This run uses the ASAP7 PDK with modified .lib files. The gates' delay, capacitance and power values were changed, so the results differ from those of the original ASAP7. The other PDK files (.lef, .gds, wire RC) are unchanged.

[config.mk]
export PLATFORM = asap7
export DESIGN_NAME = mnist_img_loader_flat
export DESIGN_NICKNAME = d
export VERILOG_FILES = /design/src/rtl/mnist_img_loader_if.sv /design/src/rtl/mnist_img_loader.sv /design/src/flat_wrapper.sv
export SDC_FILE = /design/constraint.sdc
export NUM_CORES = 1
export LEC_CHECK = 0
export BUFFER_PORTS_ARGS = -buffer_cell BUFx2_ASAP7_75t_R
export CORE_MARGIN = 2
export CORE_UTILIZATION = 55
export CORNER = TC
export CTS_CLUSTER_DIAMETER = 40
export DETAILED_ROUTE_END_ITERATION = 6
export MAX_ROUTING_LAYER = M5
export PLACE_DENSITY = 0.83
export SYNTH_ARGS = -nofsm -noshare
export SYNTH_HDL_FRONTEND = slang
export SYNTH_SLANG_ARGS = --single-unit
export TC_NLDM_LIB_FILES = /design/modified/asap7sc7p5t_AO_RVT_TT_nldm_211120.lib /design/modified/asap7sc7p5t_INVBUF_RVT_TT_nldm_220122.lib /design/modified/asap7sc7p5t_OA_RVT_TT_nldm_211120.lib /design/modified/asap7sc7p5t_SIMPLE_RVT_TT_nldm_211120.lib /design/modified/asap7sc7p5t_SEQ_RVT_TT_nldm_220123.lib
export TNS_END_PERCENT = 50
[constraint.sdc]
# times in ps, capacitances in fF
create_clock -name clk -period 1060 [get_ports clk]
set_input_delay 212 -clock clk [delete_from_list [all_inputs] [get_ports clk]]
set_output_delay 212 -clock clk [all_outputs]
set_load 2 [all_outputs]
[src/rtl/mnist_img_loader_if.sv]
// Byte-stream input, image-memory write port and inference-core start/done handshake
// shared between the MNIST image loader (master) and its environment (slave).
interface mnist_img_loader_if;
  logic       s_valid;
  logic [7:0] s_data;
  logic       s_ready;
  logic       pix_we;
  logic [9:0] pix_addr;
  logic [7:0] pix_data;
  logic       acc_start;
  logic       acc_done;

  modport master (
    input  s_valid, s_data, acc_done,
    output s_ready, pix_we, pix_addr, pix_data, acc_start
  );

  modport slave (
    output s_valid, s_data, acc_done,
    input  s_ready, pix_we, pix_addr, pix_data, acc_start
  );
endinterface

[src/rtl/mnist_img_loader.sv]
// Loads one framed MNIST image (sync byte + pixels) into image memory, then starts the core.
// Optional trailing checksum byte enabled by defining IMG_LOADER_CHKSUM_EN.
module mnist_img_loader #(
  parameter int unsigned IMG_SIZE       = 784,
  parameter logic [7:0]  SYNC_BYTE      = 8'hA5,
  parameter int unsigned PIX_SHIFT      = 1,
  parameter int unsigned TIMEOUT_CYCLES = 65535,
  parameter int unsigned CNT_W          = 16
) (
  input  logic              clk,
  input  logic              rst,
  mnist_img_loader_if.master bus,
  output logic              busy,
  output logic              frame_ok,
  output logic              frame_err,
  output logic [CNT_W-1:0]  frames_done
);

  typedef enum logic [2:0] {
    StIdle,
    StLoad,
`ifdef IMG_LOADER_CHKSUM_EN
    StCksum,
`endif
    StStart,
    StWait
  } state_e;

  state_e           r_state;
  logic [9:0]       r_count;
  logic [31:0]      r_idle;
  logic             r_pix_we;
  logic [9:0]       r_pix_addr;
  logic [7:0]       r_pix_data;
  logic             r_acc_start;
  logic             r_frame_ok;
  logic             r_frame_err;
  logic [CNT_W-1:0] r_frames_done;
`ifdef IMG_LOADER_CHKSUM_EN
  logic [7:0]       r_sum;
`endif

  logic       w_ready;
  logic       w_xfer;
  logic       w_timeout;
  logic       w_last_pix;
  logic [7:0] w_conv;

  always_comb begin
    w_ready = (r_state == StIdle) || (r_state == StLoad);
`ifdef IMG_LOADER_CHKSUM_EN
    if (r_state == StCksum) w_ready = 1'b1;
`endif
  end

  assign w_xfer     = bus.s_valid && w_ready;
  assign w_last_pix = (r_count == 10'(IMG_SIZE - 1));
  // Fires on the TIMEOUT_CYCLES-th consecutive idle cycle inside a frame.
  assign w_timeout  = (TIMEOUT_CYCLES != 0) && (r_idle == 32'(TIMEOUT_CYCLES - 1));

  generate
    if (PIX_SHIFT > 0) begin : g_shift
      assign w_conv = {1'b0, 7'(bus.s_data >> PIX_SHIFT)};
    end else begin : g_sat
      assign w_conv = bus.s_data[7] ? 8'd127 : bus.s_data;
    end
  endgenerate

  always_ff @(posedge clk) begin
    if (rst) begin
      r_state       <= StIdle;
      r_count       <= '0;
      r_idle        <= '0;
      r_pix_we      <= 1'b0;
      r_pix_addr    <= '0;
      r_pix_data    <= '0;
      r_acc_start   <= 1'b0;
      r_frame_ok    <= 1'b0;
      r_frame_err   <= 1'b0;
      r_frames_done <= '0;
`ifdef IMG_LOADER_CHKSUM_EN
      r_sum         <= '0;
`endif
    end else begin
      r_pix_we   <= 1'b0;
      r_frame_ok <= 1'b0;
      unique case (r_state)
        StIdle: begin
          if (w_xfer && bus.s_data == SYNC_BYTE) begin
            r_state     <= StLoad;
            r_count     <= '0;
            r_idle      <= '0;
            r_frame_err <= 1'b0;
`ifdef IMG_LOADER_CHKSUM_EN
            r_sum       <= '0;
`endif
          end
        end
        StLoad: begin
          if (w_xfer) begin
            r_pix_we   <= 1'b1;
            r_pix_addr <= r_count;
            r_pix_data <= w_conv;
            r_count    <= r_count + 10'd1;
            r_idle     <= '0;
`ifdef IMG_LOADER_CHKSUM_EN
            r_sum      <= r_sum + bus.s_data;
            if (w_last_pix) r_state <= StCksum;
`else
            if (w_last_pix) r_state <= StStart;
`endif
          end else if (w_timeout) begin
            r_frame_err <= 1'b1;
            r_state     <= StIdle;
          end else begin
            r_idle <= r_idle + 32'd1;
          end
        end
`ifdef IMG_LOADER_CHKSUM_EN
        StCksum: begin
          if (w_xfer) begin
            r_idle <= '0;
            if (bus.s_data == r_sum) begin
              r_state <= StStart;
            end else begin
              r_frame_err <= 1'b1;
              r_state     <= StIdle;
            end
          end else if (w_timeout) begin
            r_frame_err <= 1'b1;
            r_state     <= StIdle;
          end else begin
            r_idle <= r_idle + 32'd1;
          end
        end
`endif
        // Dead cycle so the final pixel write lands before the core starts reading.
        StStart: begin
          r_state     <= StWait;
          r_acc_start <= 1'b1;
        end
        StWait: begin
          if (bus.acc_done) begin
            r_acc_start   <= 1'b0;
            r_frame_ok    <= 1'b1;
            r_frames_done <= r_frames_done + 1'b1;
            r_state       <= StIdle;
          end
        end
        default: r_state <= StIdle;
      endcase
    end
  end

  assign bus.s_ready   = w_ready;
  assign bus.pix_we    = r_pix_we;
  assign bus.pix_addr  = r_pix_addr;
  assign bus.pix_data  = r_pix_data;
  assign bus.acc_start = r_acc_start;
  assign busy          = (r_state != StIdle);
  assign frame_ok      = r_frame_ok;
  assign frame_err     = r_frame_err;
  assign frames_done   = r_frames_done;

endmodule

[src/flat_wrapper.sv]
// flat-port wrapper written by rule: the top's interface ports become plain ports
module mnist_img_loader_flat 
#(
  parameter int unsigned IMG_SIZE       = 784,
  parameter logic [7:0]  SYNC_BYTE      = 8'hA5,
  parameter int unsigned PIX_SHIFT      = 1,
  parameter int unsigned TIMEOUT_CYCLES = 65535,
  parameter int unsigned CNT_W          = 16
)
  (clk, rst, busy, frame_ok, frame_err, frames_done, bus_s_valid, bus_s_data, bus_acc_done, bus_s_ready, bus_pix_we, bus_pix_addr, bus_pix_data, bus_acc_start);
  mnist_img_loader_if bus_i ();
  input  logic clk;
  input  logic rst;
  output logic busy;
  output logic frame_ok;
  output logic frame_err;
  output logic [CNT_W-1:0] frames_done;
  input wire logic [$bits(bus_i.s_valid)-1:0] bus_s_valid;
  input wire logic [$bits(bus_i.s_data)-1:0] bus_s_data;
  input wire logic [$bits(bus_i.acc_done)-1:0] bus_acc_done;
  output wire logic [$bits(bus_i.s_ready)-1:0] bus_s_ready;
  output wire logic [$bits(bus_i.pix_we)-1:0] bus_pix_we;
  output wire logic [$bits(bus_i.pix_addr)-1:0] bus_pix_addr;
  output wire logic [$bits(bus_i.pix_data)-1:0] bus_pix_data;
  output wire logic [$bits(bus_i.acc_start)-1:0] bus_acc_start;
  assign bus_i.s_valid = bus_s_valid;
  assign bus_i.s_data = bus_s_data;
  assign bus_i.acc_done = bus_acc_done;
  assign bus_s_ready = bus_i.s_ready;
  assign bus_pix_we = bus_i.pix_we;
  assign bus_pix_addr = bus_i.pix_addr;
  assign bus_pix_data = bus_i.pix_data;
  assign bus_acc_start = bus_i.acc_start;
  mnist_img_loader #(.IMG_SIZE(IMG_SIZE), .SYNC_BYTE(SYNC_BYTE), .PIX_SHIFT(PIX_SHIFT), .TIMEOUT_CYCLES(TIMEOUT_CYCLES), .CNT_W(CNT_W)) u_core (.clk(clk), .rst(rst), .bus(bus_i), .busy(busy), .frame_ok(frame_ok), .frame_err(frame_err), .frames_done(frames_done));
endmodule
[asap7_excerpts/config.mk]
# Some lines of asap7/config.mk
# The design's config.mk overrides what is set with ?=.
export DONT_USE_CELLS          = *x1p*_ASAP7* *xp*_ASAP7*
export DONT_USE_CELLS          += SDF* ICG*
export PLACE_DENSITY ?= 0.60
export MIN_ROUTING_LAYER       ?= M2
export MIN_CLK_ROUTING_LAYER   ?= M4
export MAX_ROUTING_LAYER       ?= M7
[asap7_excerpts/tech.lef]
# Some lines of asap7/lef/asap7_tech_1x_201209.lef
LAYER M1
  TYPE ROUTING ;
  DIRECTION VERTICAL ;
  PITCH 0.036 ;
  WIDTH 0.018 ;
END M1
LAYER M2
  TYPE ROUTING ;
  DIRECTION HORIZONTAL ;
  WIDTH 0.018 ;
  PITCH 0.045 0.036 ;
END M2
LAYER M3
  TYPE ROUTING ;
  DIRECTION VERTICAL ;
  PITCH 0.036 ;
  WIDTH 0.018 ;
END M3
LAYER M4
  TYPE ROUTING ;
  DIRECTION HORIZONTAL ;
  PITCH 0.048 ;
  WIDTH 0.024 ;
END M4
LAYER M5
  TYPE ROUTING ;
  DIRECTION VERTICAL ;
  PITCH 0.048 ;
  WIDTH 0.024 ;
END M5
LAYER M6
  TYPE ROUTING ;
  DIRECTION HORIZONTAL ;
  PITCH 0.064 ;
  WIDTH 0.032 ;
END M6
LAYER M7
  TYPE ROUTING ;
  DIRECTION VERTICAL ;
  PITCH 0.064 ;
  WIDTH 0.032 ;
  TYPE ROUTING ;
  DIRECTION VERTICAL ;
END M7
# Some lines of asap7/lef/asap7sc7p5t_28_R_1x_220121a.lef
SITE asap7sc7p5t
  CLASS CORE ;
  SIZE 0.054 BY 0.270 ;
END asap7sc7p5t
[asap7_excerpts/setRC.tcl]
# Some lines of asap7/setRC.tcl
# kohm/um and fF/um, for estimates until the routed wires are extracted.
set_layer_rc -layer M2 -resistance 4.62311E-02 -capacitance 1.84542E-01
set_layer_rc -layer M3 -resistance 3.63251E-02 -capacitance 1.53955E-01
set_layer_rc -layer M4 -resistance 2.03083E-02 -capacitance 1.89434E-01
set_layer_rc -layer M5 -resistance 1.93005E-02 -capacitance 1.71593E-01
set_layer_rc -layer M6 -resistance 1.18619E-02 -capacitance 1.76146E-01
set_layer_rc -layer M7 -resistance 1.25311E-02 -capacitance 1.47030E-01
set_wire_rc -signal -resistance 3.23151E-02 -capacitance 1.73323E-01
set_wire_rc -clock -resistance 5.13971E-02 -capacitance 1.44549E-01
[asap7_excerpts/modified/cells.lib]
/* modified .lib (not the original values) */
/* An excerpt, not the whole library; the values are the modified ones that the flow read. It holds,
   for a selection of cell families, the type with the most instances after synthesis of the first
   run. It also covers part of the worst setup path after layout of the first run. Some of that
   path's arcs have their delay table, with only the index points near the path's slews and loads.
   Where several tables fit an arc's edges, the slowest sets its delay; tables that set no delay on
   this path are left out. The other tables are samples, cut to their first index points. All files
   have the units and conditions of the first. Everything else is left out. */
/* /design/modified/asap7sc7p5t_AO_RVT_TT_nldm_211120.lib (modified) */
library (asap7sc7p5t_AO_RVT_TT_nldm_211120) {
  delay_model : table_lookup;
  capacitive_load_unit (1,ff);
  leakage_power_unit : "1pW";
  time_unit : "1ps";
  voltage_unit : "1V";
  nom_voltage : 0.7;
  lu_table_template (delay_template_7x7_x1) {
    variable_1 : input_net_transition;
    variable_2 : total_output_net_capacitance;
  }
  cell (AO21x1_ASAP7_75t_R) {
    area : 0.08748;
    leakage_power () {
      value : 183.213;
    }
    pin (Y) {
      direction : output;
      function : "(A1 * A2) + (B)";
      timing () {
        related_pin : "B";
        timing_sense : positive_unate;
        timing_type : combinational;
        when : "(!A1 * A2)";
        cell_fall (delay_template_7x7_x1) {
          index_1 ("80, 160, 320");
          index_2 ("1.44, 2.88, 5.76");
          values ( \
            "64.9428, 74.2819, 90.9808", \
            "80.4844, 90.2024, 107.29", \
            "103.603, 114.123, 131.714" \
          );
        }
      }
    }
    pin (A1) {
      direction : input;
      capacitance : 0.422579;
    }
    pin (A2) {
      direction : input;
      capacitance : 0.433215;
    }
    pin (B) {
      direction : input;
      capacitance : 0.43376;
    }
  }
  cell (AOI21x1_ASAP7_75t_R) {
    area : 0.11664;
    pin (Y) {
      direction : output;
      function : "(!A1 * !B) + (!A2 * !B)";
      timing () {
        related_pin : "B";
        timing_sense : negative_unate;
        timing_type : combinational;
        when : "(A1 * !A2)";
        cell_rise (delay_template_7x7_x1) {
          index_1 ("20, 40");
          index_2 ("11.52, 23.04");
          values ( \
            "96.6886, 171.773", \
            "107.735, 182.877" \
          );
        }
      }
    }
    pin (A1) {
      direction : input;
      capacitance : 0.845515;
    }
    pin (A2) {
      direction : input;
      capacitance : 0.7321;
    }
    pin (B) {
      direction : input;
      capacitance : 0.862121;
    }
  }
}
/* /design/modified/asap7sc7p5t_INVBUF_RVT_TT_nldm_220122.lib (modified) */
library (asap7sc7p5t_INVBUF_RVT_TT_nldm_211120) {
  lu_table_template (delay_template_7x7_x1) {
    variable_1 : input_net_transition;
    variable_2 : total_output_net_capacitance;
  }
  power_lut_template (power_template_7x7_x1) {
    variable_1 : input_transition_time;
    variable_2 : total_output_net_capacitance;
  }
  cell (BUFx2_ASAP7_75t_R) {
    area : 0.0729;
    leakage_power () {
      value : 165.075;
    }
    pin (Y) {
      direction : output;
      function : "A";
      timing () {
        related_pin : "A";
        timing_sense : positive_unate;
        timing_type : combinational;
        cell_fall (delay_template_7x7_x1) {
          index_1 ("5, 10");
          index_2 ("1.44, 2.88, 5.76");
          values ( \
            "23.2709, 27.1123, 33.7434", \
            "25.3944, 29.2631, 35.895" \
          );
        }
      }
      internal_power () {
        related_pin : "A";
        rise_power (power_template_7x7_x1) {
          index_1 ("5, 10, 20");
          index_2 ("1.44, 2.88, 5.76");
          values ( \
            "0.179007, 0.187567, 0.195297", \
            "0.175252, 0.183102, 0.191856", \
            "0.167438, 0.172449, 0.178069" \
          );
        }
      }
    }
    pin (A) {
      direction : input;
      capacitance : 0.427423;
    }
  }
  cell (INVx1_ASAP7_75t_R) {
    area : 0.04374;
    leakage_power () {
      value : 92.5974;
    }
    pin (Y) {
      direction : output;
      function : "!A";
      timing () {
        related_pin : "A";
        timing_sense : negative_unate;
        timing_type : combinational;
        cell_rise (delay_template_7x7_x1) {
          index_1 ("5, 10");
          index_2 ("0.72, 1.44, 2.88");
          values ( \
            "10.1535, 14.4666, 22.896", \
            "12.7881, 17.0754, 25.45" \
          );
        }
      }
    }
    pin (A) {
      direction : input;
      capacitance : 0.613729;
    }
  }
}
/* /design/modified/asap7sc7p5t_OA_RVT_TT_nldm_211120.lib (modified) */
library (asap7sc7p5t_OA_RVT_TT_nldm_211120) {
  lu_table_template (delay_template_7x7_x1) {
    variable_1 : input_net_transition;
    variable_2 : total_output_net_capacitance;
  }
  power_lut_template (power_template_7x7_x1) {
    variable_1 : input_transition_time;
    variable_2 : total_output_net_capacitance;
  }
  cell (OA211x2_ASAP7_75t_R) {
    area : 0.11664;
    leakage_power () {
      value : 237.669;
    }
    pin (Y) {
      direction : output;
      function : "(A1 * B * C) + (A2 * B * C)";
      internal_power () {
        related_pin : "C";
        when : "(!A1 * A2 * B)";
        rise_power (power_template_7x7_x1) {
          index_1 ("5, 10, 20");
          index_2 ("1.44, 2.88, 5.76");
          values ( \
            "0.14961, 0.154524, 0.160803", \
            "0.148043, 0.153068, 0.159778", \
            "0.146927, 0.151566, 0.157873" \
          );
        }
      }
    }
    pin (A1) {
      direction : input;
      capacitance : 0.341664;
    }
    pin (A2) {
      direction : input;
      capacitance : 0.361836;
    }
    pin (B) {
      direction : input;
      capacitance : 0.275668;
    }
    pin (C) {
      direction : input;
      capacitance : 0.283118;
    }
  }
  cell (OA21x2_ASAP7_75t_R) {
    area : 0.10206;
    pin (Y) {
      direction : output;
      function : "(A1 * B) + (A2 * B)";
      timing () {
        related_pin : "A1";
        timing_sense : positive_unate;
        timing_type : combinational;
        cell_rise (delay_template_7x7_x1) {
          index_1 ("10, 20, 40, 80, 160, 320");
          index_2 ("1.44, 2.88");
          values ( \
            "42.1715, 49.0443", \
            "48.3447, 55.1132", \
            "58.7567, 65.6716", \
            "73.1017, 80.2024", \
            "92.5886, 100.056", \
            "117.638, 126.048" \
          );
        }
      }
    }
    pin (A1) {
      direction : input;
      capacitance : 0.388279;
    }
    pin (A2) {
      direction : input;
      capacitance : 0.409424;
    }
    pin (B) {
      direction : input;
      capacitance : 0.400858;
    }
  }
}
/* /design/modified/asap7sc7p5t_SIMPLE_RVT_TT_nldm_211120.lib (modified) */
library (asap7sc7p5t_SIMPLE_RVT_TT_nldm_211120) {
  lu_table_template (delay_template_7x7_x1) {
    variable_1 : input_net_transition;
    variable_2 : total_output_net_capacitance;
  }
  cell (AND3x1_ASAP7_75t_R) {
    area : 0.08748;
    leakage_power () {
      value : 237.794;
    }
    pin (Y) {
      direction : output;
      function : "(A * B * C)";
      timing () {
        related_pin : "C";
        timing_sense : positive_unate;
        timing_type : combinational;
        cell_fall (delay_template_7x7_x1) {
          index_1 ("10, 20, 40");
          index_2 ("5.76, 11.52, 23.04");
          values ( \
            "37.5489, 58.1066, 99.2177", \
            "41.3556, 61.9772, 103.09", \
            "47.6874, 68.3344, 109.45" \
          );
        }
      }
    }
    pin (A) {
      direction : input;
      capacitance : 0.454111;
    }
    pin (B) {
      direction : input;
      capacitance : 0.425822;
    }
    pin (C) {
      direction : input;
      capacitance : 0.425263;
    }
  }
  cell (NAND2x1_ASAP7_75t_R) {
    area : 0.08748;
    leakage_power () {
      value : 188.857;
    }
    pin (Y) {
      direction : output;
      function : "(!A) + (!B)";
      timing () {
        related_pin : "A";
        timing_sense : negative_unate;
        timing_type : combinational;
        cell_rise (delay_template_7x7_x1) {
          index_1 ("5, 10");
          index_2 ("0.72, 1.44");
          values ( \
            "10.5846, 13.6081", \
            "12.3343, 15.4571" \
          );
        }
      }
    }
    pin (A) {
      direction : input;
      capacitance : 0.792146;
    }
    pin (B) {
      direction : input;
      capacitance : 0.792265;
    }
  }
  cell (NOR2x1_ASAP7_75t_R) {
    area : 0.08748;
    leakage_power () {
      value : 105.04;
    }
    pin (Y) {
      direction : output;
      function : "(!A * !B)";
      timing () {
        related_pin : "A";
        timing_sense : negative_unate;
        timing_type : combinational;
        cell_rise (delay_template_7x7_x1) {
          index_1 ("5, 10, 20");
          index_2 ("0.72, 1.44");
          values ( \
            "12.06, 15.7057", \
            "14.0138, 17.6883", \
            "17.1159, 21.2047" \
          );
        }
      }
    }
    pin (A) {
      direction : input;
      capacitance : 0.710966;
    }
    pin (B) {
      direction : input;
      capacitance : 0.722198;
    }
  }
  cell (OR3x1_ASAP7_75t_R) {
    area : 0.08748;
    leakage_power () {
      value : 167.937;
    }
    pin (Y) {
      direction : output;
      function : "(A) + (B) + (C)";
      timing () {
        related_pin : "A";
        timing_sense : positive_unate;
        timing_type : combinational;
        cell_rise (delay_template_7x7_x1) {
          index_1 ("5, 10, 20");
          index_2 ("0.72, 1.44, 2.88");
          values ( \
            "15.6995, 19.3107, 26.1732", \
            "17.6769, 21.2812, 28.1546", \
            "21.0694, 24.6824, 31.5633" \
          );
        }
      }
    }
    pin (A) {
      direction : input;
      capacitance : 0.467292;
    }
    pin (B) {
      direction : input;
      capacitance : 0.436919;
    }
    pin (C) {
      direction : input;
      capacitance : 0.437145;
    }
  }
  cell (TIELOx1_ASAP7_75t_R) {
    area : 0.04374;
    leakage_power () {
      value : 2.03638;
    }
    pin (L) {
      direction : output;
      function : "0";
    }
  }
  cell (XNOR2x2_ASAP7_75t_R) {
    area : 0.16038;
    leakage_power () {
      value : 267.287;
    }
    pin (Y) {
      direction : output;
      function : "(A * B) + (!A * !B)";
      timing () {
        related_pin : "A";
        timing_sense : positive_unate;
        timing_type : combinational;
        when : "B";
        cell_rise (delay_template_7x7_x1) {
          index_1 ("5, 10");
          index_2 ("1.44, 2.88");
          values ( \
            "29.2708, 34.2107", \
            "30.8141, 35.7533" \
          );
        }
      }
    }
    pin (A) {
      direction : input;
      capacitance : 0.982382;
    }
    pin (B) {
      direction : input;
      capacitance : 0.949751;
    }
  }
}
/* /design/modified/asap7sc7p5t_SEQ_RVT_TT_nldm_220123.lib (modified) */
library (asap7sc7p5t_SEQ_RVT_TT_nldm_220123) {
  lu_table_template (delay_template_7x7) {
    variable_1 : input_net_transition;
    variable_2 : total_output_net_capacitance;
  }
  power_lut_template (passive_power_template_7x1) {
    variable_1 : input_transition_time;
  }
  cell (DFFHQNx1_ASAP7_75t_R) {
    area : 0.2916;
    leakage_power () {
      value : 252.711;
    }
    pin (QN) {
      direction : output;
      function : "IQN";
      timing () {
        related_pin : "CLK";
        timing_sense : non_unate;
        timing_type : rising_edge;
        cell_rise (delay_template_7x7) {
          index_1 ("5, 10");
          index_2 ("0.72, 1.44, 2.88");
          values ( \
            "52.043, 57.4519, 66.2613", \
            "53.9585, 59.3736, 68.1849" \
          );
        }
      }
    }
    pin (CLK) {
      direction : input;
      capacitance : 0.32282;
      internal_power () {
        when : "(!D * !QN)";
        fall_power (passive_power_template_7x1) {
          index_1 ("5, 10, 20");
          values ( \
            "0.413163, 0.410692, 0.406444" \
          );
        }
      }
    }
    pin (D) {
      direction : input;
      capacitance : 0.379999;
    }
    ff (IQN,IQNN) {
      clocked_on : "CLK";
      next_state : "!D";
    }
  }
}
The following results are with the modified .lib, not the original.
# --- Word level (Yosys, flattened, before mapping) ---
# Cells that the tools add are included.
classes:
  n_bitwise: 2
  reduce_logical: 16
  muxes: 21
  n_eq_ne: 14
  n_addsub: 3
ops:
  columns: ["op", "count"]
  rows:
  - ["32-bit two-way mux", 3]
  - ["32-bit one-hot mux with 2 select lines", 1]
  - ["32-bit by 1-bit adder with 32-bit output (second input constant)", 1]
  - ["32-bit by 16-bit equality test with 1-bit output (second input constant)", 1]
  - ["10-bit two-way mux", 2]
  - ["10-bit one-hot mux with 2 select lines", 1]
  - ["16-bit by 1-bit adder with 16-bit output (second input constant)", 1]
  - ["3-bit two-way mux", 5]
  - ["3-bit one-hot mux with 4 select lines", 1]
  - ["10-bit by 1-bit adder with 10-bit output (second input constant)", 1]
  - ["10-bit equality test (second input constant)", 1]
  - ["8-bit equality test (second input constant)", 1]
  - ["4-bit AND reduction", 2]
  - ["3-bit by 2-bit equality test with 1-bit output (second input constant)", 2]
  - ["1-bit two-way mux", 6]
  - ["2-bit inequality test (second input constant)", 3]
  - ["2-bit AND reduction", 3]
  - ["3-bit AND reduction", 2]
  - ["2-bit by 1-bit inequality test with 1-bit output (second input constant)", 2]
  - ["1-bit one-hot mux with 2 select lines", 2]
  - ["2-bit nonzero test", 2]
  - ["2-bit OR reduction", 2]
  - ["3-bit by 1-bit equality test with 1-bit output (second input constant)", 1]
  - ["3-bit zero test", 1]
  - ["7 further kinds", 9]
word_totals:
  out_inout_bits: 40
  register_bits: 82
  input_bits: 12
  elab_cells: 66

# --- Longest topological paths before layout ---
# Gate-level depths: netlist of the first run.
logic_depth:
  ltp_word: 6
  ltp_mapped: 9
  ltp_nobuf: 6

# --- Worst setup path before layout of the first run ---
# OpenSTA, ideal clock, no wires.
synth_path:
  path_type: "input to register"
  from: "input bus_s_data[3]"
  to: "register u_core.r_idle[11]"
  path_slack_ps: 514.0
  n_path_buf: 2
  path_stages: 8
  setup_time_ps: 6.1
  required_time_ps: 1053.9
  arrival_ps: 539.9
  path_cell_list: "NOR2x1 > AND5x1 > AO22x1 > AO21x2 > BUFx6f > AO21x1 > OA211x2 > BUFx3"
synth_via:
  elab_chain_cells: 4
synth_rtl:
  columns: ["item", "line", "text"]
  rows:
  - ["start, declared", "flat_wrapper.sv:19", "input wire logic [$bits(bus_i.s_data)-1:0] bus_s_data;"]
  - ["8-bit equality test", "mnist_img_loader.sv:89", "if (w_xfer && bus.s_data == SYNC_BYTE) begin"]
  - ["1-bit logical AND", "mnist_img_loader.sv:89", null]
  - ["2-bit inequality test (no line)", null, null]
  - ["3-bit AND reduction (no line)", null, null]
  - ["end signal, assigned", "mnist_img_loader.sv:116", "r_idle <= r_idle + 32'd1;"]
  - ["end, declared", "mnist_img_loader.sv:31", "logic [31:0] r_idle;"]
# No other way between the ends.
# A chain may end at the register's enable or synchronous reset.

# --- Worst setup path in the final report of the first run ---
layout_path:
  from: "input bus_s_valid"
  to: "register u_core.r_idle[29]"
layout_via:
  elab_chain_cells: 4
  elab_cells_between_ends: 7
  classes_between: "eq/ne: 2; mux: 2; reduce/logical: 3"
layout_rtl:
  columns: ["item", "line", "text"]
  rows:
  - ["start, declared", "flat_wrapper.sv:18", "input wire logic [$bits(bus_i.s_valid)-1:0] bus_s_valid;"]
  - ["1-bit logical AND *", "mnist_img_loader.sv:56", "assign w_xfer = bus.s_valid && w_ready;"]
  - ["1-bit logical AND", "mnist_img_loader.sv:89", null]
  - ["2-bit inequality test (no line)", null, null]
  - ["3-bit AND reduction (no line)", null, null]
# Every way passes the cells marked *; elsewhere a longest branch is shown, timed or not.

# --- Use of the excerpt's cells after synthesis of the first run ---
synth_cell_usage:
  columns: ["cell", "count", "total_area_um2"]
  rows:
  - ["DFFHQNx1", 81, 23.620]
  - ["INVx1", 70, 3.062]
  - ["BUFx2", 53, 3.864]
  - ["NAND2x1", 34, 2.974]
  - ["AND3x1", 29, 2.537]
  - ["OA211x2", 27, 3.149]
  - ["OR3x1", 25, 2.187]
  - ["AO21x1", 18, 1.575]
  - ["NOR2x1", 17, 1.487]
  - ["OA21x2", 16, 1.633]
  - ["AOI21x1", 8, 0.933]
  - ["XNOR2x2", 7, 1.123]
  - ["TIELOx1", 1, 0.044]
  - ["other types (16)", 105, 11.577]
  - ["total", 491, 59.763]

# --- Slew, load and delay along the final worst setup path of the first run ---
# Extracted parasitics: loads include the wires, and delays are computed at the effective capacitance, not at the whole load.
layout_launch:
  path_type: "input to register"
  input_arrival_ps: 212.0
layout_path_arcs:
  columns: ["cell", "pins", "edges", "wire_delay_in_ps", "in_slew_ps", "fanout", "load_cap_fF", "cell_delay_ps", "t_out_ps"]
  rows:
  - ["BUFx2", "A -> Y", "fall -> fall", 0.0, 0.1, 5, 2.96, 25.1, 237.1]
  - ["AND3x1", "C -> Y", "fall -> fall", 0.3, 18.8, 33, 21.64, 92.4, 329.8]
  - ["AO21x1", "B -> Y", "fall -> fall", 5.9, 180.2, 3, 1.99, 87.1, 422.8]
  - ["AOI21x1", "B -> Y", "fall -> rise", 0.2, 36.7, 22, 14.24, 120.7, 543.8]
  - ["OA21x2", "A1 -> Y", "rise -> rise", 6.4, 230.2, 1, 0.39, 97.9, 648.0]
  - ["OA21x2", "A1 -> Y", "rise -> rise", 0.0, 26.6, 1, 0.42, 47.0, 695.0]
layout_path_end:
  arrival_ps: 695.0
  required_time_ps: 1119.8
  path_slack_ps: 424.8

The following results are with the modified .lib, not the original.
==> results of run 1 <==
## power breakdown
| group | internal (mW) | total, mW | leakage, nW | switching [mW] |
|---|---|---|---|---|
| sequential | 0.0648 | 0.0653 | 19.5 | 0.000427 |
| clock | 0.0332 | 0.0592 | 3.45 | 0.0260 |
| combinational | 0.00160 | 0.00431 | 65.5 | 0.00264 |
## through the flow
stage                     utilization, %  std cells
after floorplan                        -        491
after global placement             57.59        559
after detailed placement           57.59        559
after CTS                          59.51        575
after global routing               59.51        575
final                              59.51        575
## path summary, 6_finish.rpt
check                    startpoint                 to  slack, ps  cells past startpoint
setup / recovery        bus_s_valid  u_core.r_idle[29]        425                      6
hold / removal     u_core.r_idle[7]   u_core.r_idle[7]         66                      1
setup reg to reg  u_core.r_state[0]  u_core.r_idle[29]        463                      6
hold reg to reg    u_core.r_idle[7]   u_core.r_idle[7]         66                      1
## kinds of logic (layout without fill, tap and decap cells)
logic type	Yosys count	after routing	share of synthesized area, %
AOI/OAI and AO/OA	98	98	18.64
DFF	81	81	39.52
other	1	1	0.07319
and+or+nand+nor	173	173	26.79
buffers and inverters	129	137	12.56
xor gates and xnor gates	9	9	2.415
## cell type report
cell class	count	share of cell area, %
Clock buffer	12	2.741
Clock inverter	4	0.4836
Sequential cell	81	37.31
Inverter	70	4.836
Tap cell	76	3.501
Timing Repair Buffer	51	5.896
Multi-Input combinational cell	280	45.16
Tie cell	1	0.06909
## flip-flops by register name, summed over array words and instances, names as in the netlist
signal,flops
u_core.frames_done,16
u_core.r_idle,32
u_core.bus.pix_we,1
u_core.bus.pix_addr,10
u_core.bus.pix_data,7
u_core.bus.acc_start,1
u_core.frame_err,1
u_core.r_state,2
u_core.frame_ok,1
u_core.r_count,10
## cell usage after synthesis, drive strengths merged
| cell | n | area share (%) |
|---|---|---|
| OR4 | 22 | 3.8 |
| OR3 | 25 | 3.7 |
| OA21 | 16 | 2.7 |
| TIELO | 1 | 0.073 |
| AND2 | 14 | 2.0 |
| NOR3 | 2 | 0.54 |
| NOR2 | 17 | 2.5 |
| AO21 | 19 | 2.8 |
| OR5 | 7 | 1.4 |
| AND3 | 29 | 4.2 |
| AND4 | 4 | 0.68 |
| AND5 | 5 | 0.98 |
| DFFHQN | 81 | 40 |
| INV | 70 | 5.1 |
| AOI211 | 4 | 1.2 |
| BUF | 59 | 7.4 |
| NAND2 | 34 | 5.0 |
| AO32 | 3 | 0.59 |
| OR2 | 14 | 2.0 |
| OAI21 | 18 | 3.5 |
| AO31 | 2 | 0.78 |
| AOI21 | 8 | 1.6 |
| XOR2 | 2 | 0.54 |
| AO22 | 1 | 0.22 |
| XNOR2 | 7 | 1.9 |
| OA211 | 27 | 5.3 |
## metal layers
| metal | part of all wire [%] | vias up |
|---|---|---|
| M5 | 4.4 | 0 |
| M2 | 36 | 2091 |
| M3 | 48 | 249 |
| M1 | - | 1633 |
| M6 | 0 | 0 |
| M7 | 0 | - |
| M4 | 11 | 46 |
==> flow_metrics.py, run 1 <==
metrics = {
    "worst_setup_path": {
        "crit_path_max_fanout": 33,
        "cp_common_cell": "OA21x2",
        "arrival_ps": 695,
        "worstPathRequired_ps": 1120,
        "cp-start-kind": "input pin",
        "end_kind": "flip-flop",
        "crit_type": "in -> reg",
        "crit_chain": "BUFx2 -> AND3x1 -> AO21x1 -> AOI21x1 -> OA21x2 -> OA21x2",
        "critPathSlowestCell": "AOI21x1",
        "critical_path.top_delay_family": "compound AO/OA/AOI/OAI gates",
        "max_stage_delay_ps": 121,
        "path_buf_inv": 1,
    },
    "placed_design": {
        "placed_area_sq_um": 61.27,
        "gp_congestion": 0.6354,
        "dp_hpwl_um": 767.7,
        "post-place-ws_ps": 345.1,
        "port_buffers": 50,
    },
    "floorplanning": {
        "die_area_sq_um": 208.1,
        "core-area_sq_um": 106.4,
        "die_width_um": 14.42,
        "num_rows": 38,
        "ios": 52,
        "fp.dieH_um": 14.42,
        "initial_core_util_pct": 56.18,
    },
    "layout": {
        "final_area_sq_um": 63.31,
        "antenna_cells": 0,
        "area_growth_pct": 5.929,
        "multiInputGateArea_sq_um": 28.59,
        "final_nets": 506,
        "seqCellArea_sq_um": 23.62,
        "drive_gt1_share_pct": 30.06,
        "fill_cells": 547,
        "most-common-layout-cells": "DFFHQNx1, INVx1, BUFx2",
        "final_common_cell": "DFFHQNx1",
    },
    "yosys": {
        "synth_cell_types": 29,
        "yosysWarnings": 1,
        "synth.avg_cell_area_sq_um": 0.1217,
        "syn-num-nets": 503,
        "synth_area_sq_um": 59.76,
        "synthCells": 491,
        "synth_seq_cells": 81,
        "yosysSeqAreaShare_pct": 39.52,
    },
    "global_route": {
        "use_m3_pct": 11.80,
        "first_global_vias": 3755,
        "gr-max-usage-layer": "M2",
        "track_usage_pct": 7.754,
        "grt-ovfl-total": 0,
        "grtUsagem2_pct": 12.32,
        "grt_start_max_net_pins": 34,
        "grt_pass1_wl_um": 1673,
        "grtUsagem4_pct": 2.428,
    },
    "route": {
        "first_pass_iters": 4,
        "wl_per_cell_um": 1.790,
        "via_per_inst": 6.990,
        "m3_length_um": 499,
        "wirelength_um": 1029,
        "m2Wirelength_um": 374,
        "drc": 0,
        "antenna_left": 0,
        "vias": 4019,
        "drtIter0Drc": 120,
        "m4_length_um": 110,
    },
    "sta": {
        "tightest_slew_ps": 230.2,
        "setup_viol": 0,
        "hold_viol": 0,
        "hold_ws_ps": 65.68,
        "final_max_slew_viol_count": 0,
        "max_freq_mhz": 1574,
        "tns_ps": 0,
        "max_slew_margin_pct": 28.07,
        "layout_min_cycle_time_ps": 635.2,
        "finClkSkew_ps": 8.730,
        "fin_crit_sh_pct": 59.93,
        "rsz0062_at_grt": "no",
        "setup_ws_ps": 424.8,
    },
    "cts": {
        "postCtsSetupRepairBufs": 0,
        "cts_buffer_depth": 2,
        "cts_buffers": 9,
        "tritoncts": "done",
        "root_buffer": "BUFx2",
        "cts.reportedPaths.clkPinSlew_ps": 40,
        "clk_latency_ps": 80,
        "hold_buffers": 0,
        "htreeDepth": 3,
        "cts_sinks": 81,
        "cts_resized": 0,
    },
    "pwr": {
        "power.leakage_nw": 88.38,
        "power_mw": 0.1288,
        "powerDensity_nw_per_um2": 2035,
        "max-vdd-ir-drop_uv": 1453,
    },
    "worst_hold_path": {
        "hold_path_class": "reg -> reg",
    },
    "job": {
        "maxCapViolCount": 0,
    },
    "status": {
        "status": "finished clean",
    },
}
(Power assumes the default switching activity.)
==> run 2: changes to the inputs <==
==> constraint.sdc (replaced) <==
# times in ps, capacitances in fF
create_clock -name clk -period 590 [get_ports clk]
set_input_delay 118 -clock clk [delete_from_list [all_inputs] [get_ports clk]]
set_output_delay 118 -clock clk [all_outputs]
set_load 2 [all_outputs]
The following results are with the modified .lib, not the original.
==> flow_metrics.py, run 2 (synthesis gave the netlist of run 1 again) <==
metrics = {
    "status": {
        "status": "finished clean",
    },
    "route": {
        "vias": 3994,
        "drtIter0Drc": 137,
        "wl_per_cell_um": 1.781,
        "first_pass_iters": 4,
        "m4_length_um": 81,
        "drc": 0,
        "m2Wirelength_um": 387,
        "wirelength_um": 1031,
        "via_per_inst": 6.898,
        "antenna_left": 0,
        "m3_length_um": 510,
    },
    "job": {
        "maxCapViolCount": 0,
    },
    "cts": {
        "hold_buffers": 0,
        "cts_buffer_depth": 2,
        "postCtsSetupRepairBufs": 0,
        "tritoncts": "done",
        "root_buffer": "BUFx2",
        "cts_sinks": 81,
        "cts_resized": 0,
        "htreeDepth": 3,
        "clk_latency_ps": 79,
        "cts.reportedPaths.clkPinSlew_ps": 40,
        "cts_buffers": 9,
    },
    "layout": {
        "final_nets": 510,
        "largest_reg_flops": 32,
        "fill_cells": 520,
        "area_growth_pct": 6.173,
        "most-common-layout-cells": "DFFHQNx1, INVx1, BUFx2",
        "top_register": "u_core.r_idle",
        "final_area_sq_um": 63.45,
        "layout.cells.non_filler": 579,
        "final_common_cell": "DFFHQNx1",
        "drive_gt1_share_pct": 30.62,
        "antenna_cells": 0,
    },
    "sta": {
        "tns_ps": 0,
        "setup_ws_ps": 85.70,
        "max_slew_margin_pct": 59.90,
        "fin_crit_sh_pct": 85.48,
        "tightest_slew_ps": 128.3,
        "max_freq_mhz": 1983,
        "final_max_slew_viol_count": 0,
        "setup_viol": 0,
        "rsz0062_at_grt": "no",
        "finClkSkew_ps": 8.332,
        "hold_viol": 0,
        "hold_ws_ps": 65.10,
        "layout_min_cycle_time_ps": 504.3,
    },
    "global_route": {
        "first_global_vias": 3825,
        "grt_pass1_wl_um": 1709,
        "track_usage_pct": 7.834,
        "grt-ovfl-total": 0,
        "grt_start_max_net_pins": 41,
    },
    "worst_hold_path": {
        "whs_path_depth": 1,
        "hold_path_class": "reg -> reg",
        "holdPathEnd": "u_core.r_idle[7]",
        "min-delay-start": "u_core.r_idle[7]",
    },
    "worst_setup_path": {
        "crit_path_max_fanout": 25,
        "rr_endpoint": "u_core.r_idle[22]",
        "crit_type": "reg -> reg",
        "worstPathRequired_ps": 660,
        "arrival_ps": 575,
        "cp-start-kind": "flip-flop",
        "reg2reg_slack_ps": 86,
        "end_kind": "flip-flop",
        "reg2regPathDepth": 7,
        "r2r_start": "u_core.r_idle[6]",
    },
    "placed_design": {
        "port_buffers": 50,
        "dp_hpwl_um": 769.5,
        "post-place-ws_ps": 79.07,
        "placed_area_sq_um": 61.67,
        "place_inst": 563,
        "gp_congestion": 0.6144,
    },
    "pwr": {
        "power.leakage_nw": 88.90,
        "max-vdd-ir-drop_uv": 1444,
        "powerDensity_nw_per_um2": 3454,
    },
    "floorplanning": {
        "die_width_um": 14.42,
        "core-area_sq_um": 106.4,
        "die_area_sq_um": 208.1,
        "fp.dieH_um": 14.42,
        "num_rows": 38,
        "ios": 52,
        "initial_core_util_pct": 56.18,
    },
}
run 2: changes by cell type in the layout (fill, tap and decap cells not counted):
cell / delta
INVx4: -2
BUFx2: +2
BUFx10: +1
BUFx6f: +1
BUFx24: -1
BUFx3: +3
run 2: where the power goes:
group	switching [mW]	internal, mW	total, mW	leakage [nW]
Clock	0.0424	0.0517	0.0941	2.75
Combinational	0.00474	0.00298	0.00779	66.7
Sequential	0.000730	0.117	0.117	19.5
Total	0.0479	0.171	0.219	88.9
run 2: how the worst max path moves through the flow:
stage / from / endpoint / slack [ps] / cells past startpoint
final: u_core.r_idle[6] / u_core.r_idle[22] / 86 / 7
after global routing: u_core.r_idle[6] / u_core.r_idle[22] / 73 / 7
after CTS: u_core.r_idle[6] / u_core.r_idle[22] / 93 / 7
after detailed placement: bus_s_data[6] / u_core.r_idle[4] / 79 / 8
after global placement: bus_s_data[3] / u_core.r_idle[4] / 90 / 8
after floorplan: bus_s_data[3] / u_core.r_idle[11] / 138 / 8
run 2: metrics by stage:
step	util, %	total power, mW
finish	59.65	0.2192
global route	59.65	0.2253
CTS	59.65	0.2202
detailed placement	57.98	0.1306
global placement	57.98	0.1304
floorplan	-	0.1290
run 2: worst max-delay path, cell delays in order, from the launching register on:
cell,delay [ps]
DFFHQNx1,73
OR4x1,66
OR5x1,61
OR4x1,60
AO21x2,73
BUFx6f,45
AO21x1,47
OA211x2,66
run 2: metal layers:
metal  global-route usage [%]  part of all wire, %
M6                          -                    0
M3                      12.23                   49
M4                      2.521                  7.9
M7                          -                    0
M2                      12.16                   38
M5                      2.465                  4.9
run 2: cell type report:
type | count | area (sq um) | area share (%)
clock buffer | 14 | 1.648 | 2.597
clock inverter | 2 | 0.1312 | 0.2068
inverter | 70 | 3.062 | 4.825
multi-input combinational | 280 | 28.59 | 45.06
sequential | 81 | 23.62 | 37.22
tap | 76 | 2.216 | 3.493
tie | 1 | 0.04374 | 0.06893
timing repair buffer | 55 | 4.141 | 6.526
